`config.mk`:
```
export PLATFORM = ihp-sg13g2
export DESIGN_NAME = addsub_selftest
export DESIGN_NICKNAME = d
export VERILOG_FILES = /design/src/rtl/addsub_selftest.sv
export SDC_FILE = /design/constraint.sdc
export NUM_CORES = 1
export LEC_CHECK = 0
export BUFFER_PORTS_ARGS = -buffer_cell sg13g2_buf_2
export CAP_MARGIN = 30
export CORE_MARGIN = 20
export CORE_UTILIZATION = 55
export CTS_CLUSTER_DIAMETER = 80
export DETAILED_ROUTE_END_ITERATION = 12
export PLACE_DENSITY = 0.79
export SETUP_SLACK_MARGIN = 0.05
export SYNTH_ARGS = -nofsm -noshare
export SYNTH_HDL_FRONTEND = slang
export SYNTH_SLANG_ARGS = --single-unit
```
`constraint.sdc`:
```
create_clock -name i_clk -period 3 [get_ports i_clk]
set_input_delay 0.15 -clock i_clk [delete_from_list [all_inputs] [get_ports i_clk]]
set_output_delay 0.15 -clock i_clk [all_outputs]
set_load 0.02 [all_outputs]
```
`src/rtl/addsub_selftest.sv`:
```
// Exhaustive on-chip tester for a 1-bit adder/subtractor: walks all eight
// {a, b, cbi} vectors, dwells on each, and scores the adder's outputs.
module addsub_selftest #(
  parameter int unsigned DWELL = 4
) (
  input  logic       i_clk,
  input  logic       i_rst,
  input  logic       i_start,
  input  logic       i_mode_addsub,
  input  logic       i_mode_halffull,
  output logic       o_a,
  output logic       o_b,
  output logic       o_cbi,
  input  logic       i_cbo,
  input  logic       i_sd,
  output logic       o_busy,
  output logic       o_done,
  output logic       o_pass,
  output logic [3:0] o_err_count,
  output logic       o_fail_valid,
  output logic [2:0] o_first_fail
);

  typedef enum logic [1:0] {IDLE, RUN, DONE} state_t;

  localparam logic [7:0] LAST = 8'(DWELL - 1);

  state_t     state, state_nx;
  logic [2:0] vec, vec_nx;
  logic [7:0] cnt, cnt_nx;
  logic [3:0] errs, errs_nx;
  logic       fail_valid, fail_valid_nx;
  logic [2:0] first, first_nx;
  logic       sub, sub_nx;
  logic       full, full_nx;

  logic       a, b, c;
  logic       exp_sd, exp_cbo;
  logic       mismatch;
  logic       last;

  // Reference result for the vector currently on the pins.
  always_comb begin
    a        = vec[2];
    b        = vec[1];
    c        = full & vec[0];
    exp_sd   = a ^ b ^ c;
    exp_cbo  = sub ? ((~a & b) | (~a & c) | (b & c))
                   : (( a & b) | ( a & c) | (b & c));
    mismatch = (i_sd != exp_sd) || (i_cbo != exp_cbo);
    last     = (cnt == LAST);
  end

  always_comb begin
    state_nx      = state;
    vec_nx        = vec;
    cnt_nx        = cnt;
    errs_nx       = errs;
    fail_valid_nx = fail_valid;
    first_nx      = first;
    sub_nx        = sub;
    full_nx       = full;

    case (state)
      IDLE, DONE: begin
        if (i_start) begin
          state_nx      = RUN;
          vec_nx        = '0;
          cnt_nx        = '0;
          errs_nx       = '0;
          fail_valid_nx = 1'b0;
          first_nx      = '0;
          sub_nx        = i_mode_addsub;
          full_nx       = i_mode_halffull;
        end
      end
      RUN: begin
        if (last) begin
          cnt_nx = '0;
          if (mismatch) begin
            errs_nx = errs + 4'd1;
            if (!fail_valid) begin
              fail_valid_nx = 1'b1;
              first_nx      = vec;
            end
          end
          // Vector 7 stays on the pins through DONE.
          if (vec == 3'd7) state_nx = DONE;
          else             vec_nx   = vec + 3'd1;
        end else begin
          cnt_nx = cnt + 8'd1;
        end
      end
      default: state_nx = IDLE;
    endcase
  end

  always_ff @(posedge i_clk or posedge i_rst) begin
    if (i_rst) begin
      state      <= IDLE;
      vec        <= '0;
      cnt        <= '0;
      errs       <= '0;
      fail_valid <= 1'b0;
      first      <= '0;
      sub        <= 1'b0;
      full       <= 1'b0;
    end else begin
      state      <= state_nx;
      vec        <= vec_nx;
      cnt        <= cnt_nx;
      errs       <= errs_nx;
      fail_valid <= fail_valid_nx;
      first      <= first_nx;
      sub        <= sub_nx;
      full       <= full_nx;
    end
  end

  assign o_a          = vec[2];
  assign o_b          = vec[1];
  assign o_cbi        = vec[0];
  assign o_busy       = (state == RUN);
  assign o_done       = (state == DONE);
  assign o_pass       = (state == DONE) && (errs == '0);
  assign o_err_count  = errs;
  assign o_fail_valid = fail_valid;
  assign o_first_fail = first;

endmodule

```
After elaboration in Yosys (flattened, before gate mapping)
Cells that the tools add are included.
W data, S select, Z words.
Word-level totals
  register bits after elaboration: 23
  input bits: 7
  output and inout port bits: 14
  logic and storage cells: 72
Cells by class
  $add $sub $neg: 3
  equal/unequal tests: 12
  mux-type cells: 24
  bitwise operators: 13
  reduce and logical (&&, ||, !) cells: 12
Operator list (number)
  $mux W3: 6
  $mux W8: 2
  $pmux W8 S2: 1
  $mux W4: 3
  $pmux W3 S2: 2
  $add A8 B1 Y8 const B: 1
  $eq A8 B2 Y1 const B: 1
  $pmux W4 S2: 1
  $reduce_and A4 Y1: 2
  $and A1 B1 Y1: 6
  $mux W2: 3
  $ne A2 B1 Y1 const B: 3
  $ne A2 B2 Y1 const B: 3
  $reduce_and A5 Y1: 1
  $add A4 B1 Y4 const B: 1
  $logic_not A4 Y1: 1
  $mux W1: 4
  $or A1 B1 Y1: 4
  $pmux W2 S2: 1
  $reduce_and A2 Y1: 2
  $add A3 B1 Y3 const B: 1
  $eq A3 B3 Y1 const B: 1
  $reduce_and A3 Y1: 1
  $eq A2 B1 Y1 const B: 1
  other kinds (10): 12

Depth between registers and ports, before layout
  depth in word-level cells: 10
  gate-level depth with buffers: 6
  depth with buffers taken out: 6

Worst setup path after synthesis
No wires, ideal clock.
  kind: flip-flop to flip-flop
  from: reg cnt[4]
  to: reg first[0] (netlist: o_first_fail[0])
  library setup time: 0.119 ns
  arrival: 1.009 ns
  data required time: 2.881 ns
  slack: 1.872 ns
  stages on the path, launching flop included: 7
  path buffers: 1
  clock period less this slack: 1.128 ns
  cell sequence: dfrbpq_1 > or4_1 > or4_1 > buf_4 > o21ai_1 > o21ai_1 > a21o_1
On the way
  word-level cells in the longest chain between the ends: 3
RTL lines
  start, declared: line 30  | logic [7:0] cnt, cnt_nx;
  start signal, assigned: line 111  | cnt <= cnt_nx;
  $eq A8 B2 Y1: line 51  | last = (cnt == LAST);
  $ne A2 B1 Y1 (no source line)
  $reduce_and A5 Y1 (no source line)
  end signal, assigned: line 114  | first <= first_nx;
  end, declared: line 33  | logic [2:0] first, first_nx;
Every way passes these cells.
A chain may end at the register's enable or synchronous reset.

Final worst setup path
Ends and elaborated chain as after synthesis.

==> results.toml <==
[synth]
synth.distinct_cells = 28
syn_area_per_cell_sq_um = 16.7
synth-seq-cells = 23
ys_seq_area_frac = 0.504
yosysWarnings = 1
syn_area_sq_mm = 0.00223
syn_inst = 134
syn_nets = 141

[global_route]
grt_pass1_wl_mm = 6.26
grt_pass1_vias = 1020
antenna_found_initial = 0
grt_overflow = 0
grt_max_degree = 9
grtUsageTotal = 0.0530

[worst_setup_path]
crit_path_end = "o_first_fail[0]$_DFFE_PP0P_"
crit_path_end_kind = "register"
arrival_ns = 1.40
crit_fanout = 8
critPathRequiredTime_ns = 3.09
worst-r2r-cell-count = 5
worstSetupStartpoint = "cnt[4]$_DFFE_PP0P_"
reg2reg_slack_ns = 1.69
regToRegStartpoint = "cnt[4]$_DFFE_PP0P_"
crit_cells = 5
slowest_stage = "or4_1"
slowest_delay_ns = 0.33
path_class = "register to register"
path_cells = "or4_1 > or4_1 > o21ai_1 > o21ai_1 > a21o_1"
crit_family = "simple AND/OR/NAND/NOR gates"
crit_buf_inv = 0
reg2reg_to = "o_first_fail[0]$_DFFE_PP0P_"
critical_path.startpoint_type = "register"

[run]
maxCapViolations = 0

[timing]
period_share = 0.437
setup_viol = 0
setup_tns_ns = 0
tightest_slew_ns = 0.324
final.setup_skew_ns = 0.00348
max_freq_mhz = 763
finalMaxSlewViolations = 0
grt_setup_unrepaired = "false"
hold_viol = 0
layout_min_cycle_time_ns = 1.31
slew_headroom = 0.871
drv_fanout = 0

[route]
wl_per_cell_microns = 24.2
wl_metal3_mm = 1.64
antenna_left = 0
viasPerCell = 6.59
vias = 1068
firstDrtPassIters = 4
metal4RoutedLength_microns = 126
maxUsedRoutingLayer = "Metal4"
drc = 0
drt_iter0_drc = 88
routedLengthmetal2_mm = 2.16
drt_wl_total_mm = 3.92

[placement]
io_buffers = 20
gp_congestion = 0.487
place_hpwl_mm = 3.10

[pwr]
power.leakage_nw = 95.6
p_per_area_mw_per_mm2 = 433
total_power_mw = 1.06
peakVddDrop_mv = 2.85

[clock_tree]
hold_buffers = 0
htree_levels = 2
cts_setup_buffers = 0
ctsRootBufferMaster = "buf_2"
clk_pin_slew_worst_paths_ns = 0.06
cts_sinks = 23
clk_latency_ns = 0.19
cts_buffers = 5
cts_tree = "built"
post_cts_resized = 0
clk_path_buf_depth = 2

[floorplanning]
taps = 0
io_pins = 21
rows = 16
die_x_microns = 104
die_area_sq_mm = 0.0108
die_h_microns = 104
initial_core_util = 0.583
core_area_sq_mm = 0.00383

[layout]
drive_gt1_frac = 0.160
fin_nets = 170
area_growth_pct = 9.91
antenna_cells = 0

[hold_path]
worstHoldPathCells = 2
hold_class = "primary input to register"

[status]
status = "completed"
[stage by stage]
stage               setup WS [ns]  cells  hold WS, ns  area (sq um)   util
floorplan                    1.87    134        0.275          2230      -
global placement             1.77    156        0.301          2400  0.627
global route                 1.59    162        0.130          2450  0.641
CTS                          1.70    162        0.136          2450  0.641
finish                       1.69    162        0.145          2450  0.641
detailed placement           1.71    156        0.302          2400  0.627
[registers in the layout, indices dropped and copies added (netlist names)]
register	count
state	2
o_err_count	4
vec	3
o_fail_valid	1
o_first_fail	3
sub	1
full	1
cnt	8
[cell families (layout without fill, tap and decap cells)]
kind of cell	Yosys count	count (layout)	share of synthesized area
and+or+nand+nor	56	56	0.228
buffers and inverters	12	40	0.0439
DFF	23	23	0.504
muxes	7	7	0.0569
AOI/OAI and AO/OA	33	33	0.147
xor gates and xnor gates	3	3	0.0195
[area by class of cell]
class	instances	area (sq um)
multi-input combinational	99	1010
timing repair buffer	26	225
fill	209	1380
inverter	8	43.5
clock buffer	5	45.4
clock inverter	1	5.44
sequential	23	1130
[metal layers]
| layer | GRT usage | up-vias |
|---|---|---|
| Metal1 | - | 543 |
| Metal2 | 0.146 | 489 |
| Metal3 | 0.0760 | 36 |
| Metal4 | 0 | 0 |
| Metal5 | 0 | - |
[how the worst min path moves through the flow]
stage	startpoint	end	slack, ns
2_1_floorplan	i_start	state[1]$_DFFE_PP0P_	0.27
3_3_place_gp	o_first_fail[0]$_DFFE_PP0P_	o_first_fail[0]$_DFFE_PP0P_	0.30
3_5_place_dp	o_first_fail[2]$_DFFE_PP0P_	o_first_fail[2]$_DFFE_PP0P_	0.30
4_1_cts	i_mode_addsub	sub$_DFFE_PP0P_	0.14
5_1_grt	i_mode_addsub	sub$_DFFE_PP0P_	0.13
6_report	i_mode_addsub	sub$_DFFE_PP0P_	0.14
[Yosys cell counts]
| library cell | count | share of area |
|---|---|---|
| dfrbpq_1 | 23 | 0.50 |
| o21ai_1 | 18 | 0.073 |
| nand2_1 | 13 | 0.042 |
| nor2_1 | 10 | 0.032 |
| inv_1 | 8 | 0.019 |
| mux2_1 | 7 | 0.057 |
| a21oi_1 | 6 | 0.024 |
| nand3_1 | 6 | 0.024 |
| a21o_1 | 5 | 0.028 |
| nand2b_1 | 5 | 0.020 |
| and2_1 | 4 | 0.016 |
| and3_1 | 4 | 0.023 |
| nor2b_1 | 4 | 0.016 |
| a22oi_1 | 3 | 0.015 |
| nor4_1 | 3 | 0.015 |
| or4_1 | 2 | 0.013 |
| xnor2_1 | 2 | 0.013 |
| a221oi_1 | 1 | 0.0065 |
| and4_1 | 1 | 0.0065 |
| buf_1 | 1 | 0.0032 |
| buf_2 | 1 | 0.0041 |
| buf_4 | 1 | 0.0065 |
| buf_8 | 1 | 0.011 |
| nand3b_1 | 1 | 0.0057 |
| nand4_1 | 1 | 0.0049 |
| nor2_2 | 1 | 0.0049 |
| nor3_1 | 1 | 0.0041 |
| xor2_1 | 1 | 0.0065 |
[placed cells by master (no fill, tap or decap), drive strengths merged, types with 2 or more instances in the layout]
cell type,Yosys,layout
and3,4,4
nand2b,5,5
a22oi,3,3
mux2,7,7
nand3,6,6
and2,4,4
xnor2,2,2
nor2b,4,4
nand2,13,13
or4,2,2
o21ai,18,18
a21o,5,5
nor4,3,3
dfrbpq,23,23
buf,4,31
inv,8,9
a21oi,6,6
nor2,11,11
[power breakdown]
group          internal [mW]  switching, mW
registers              0.556         0.0740
logic                  0.145          0.193
clock network         0.0344         0.0612
total                  0.735          0.328
(Power assumes the default switching activity.)
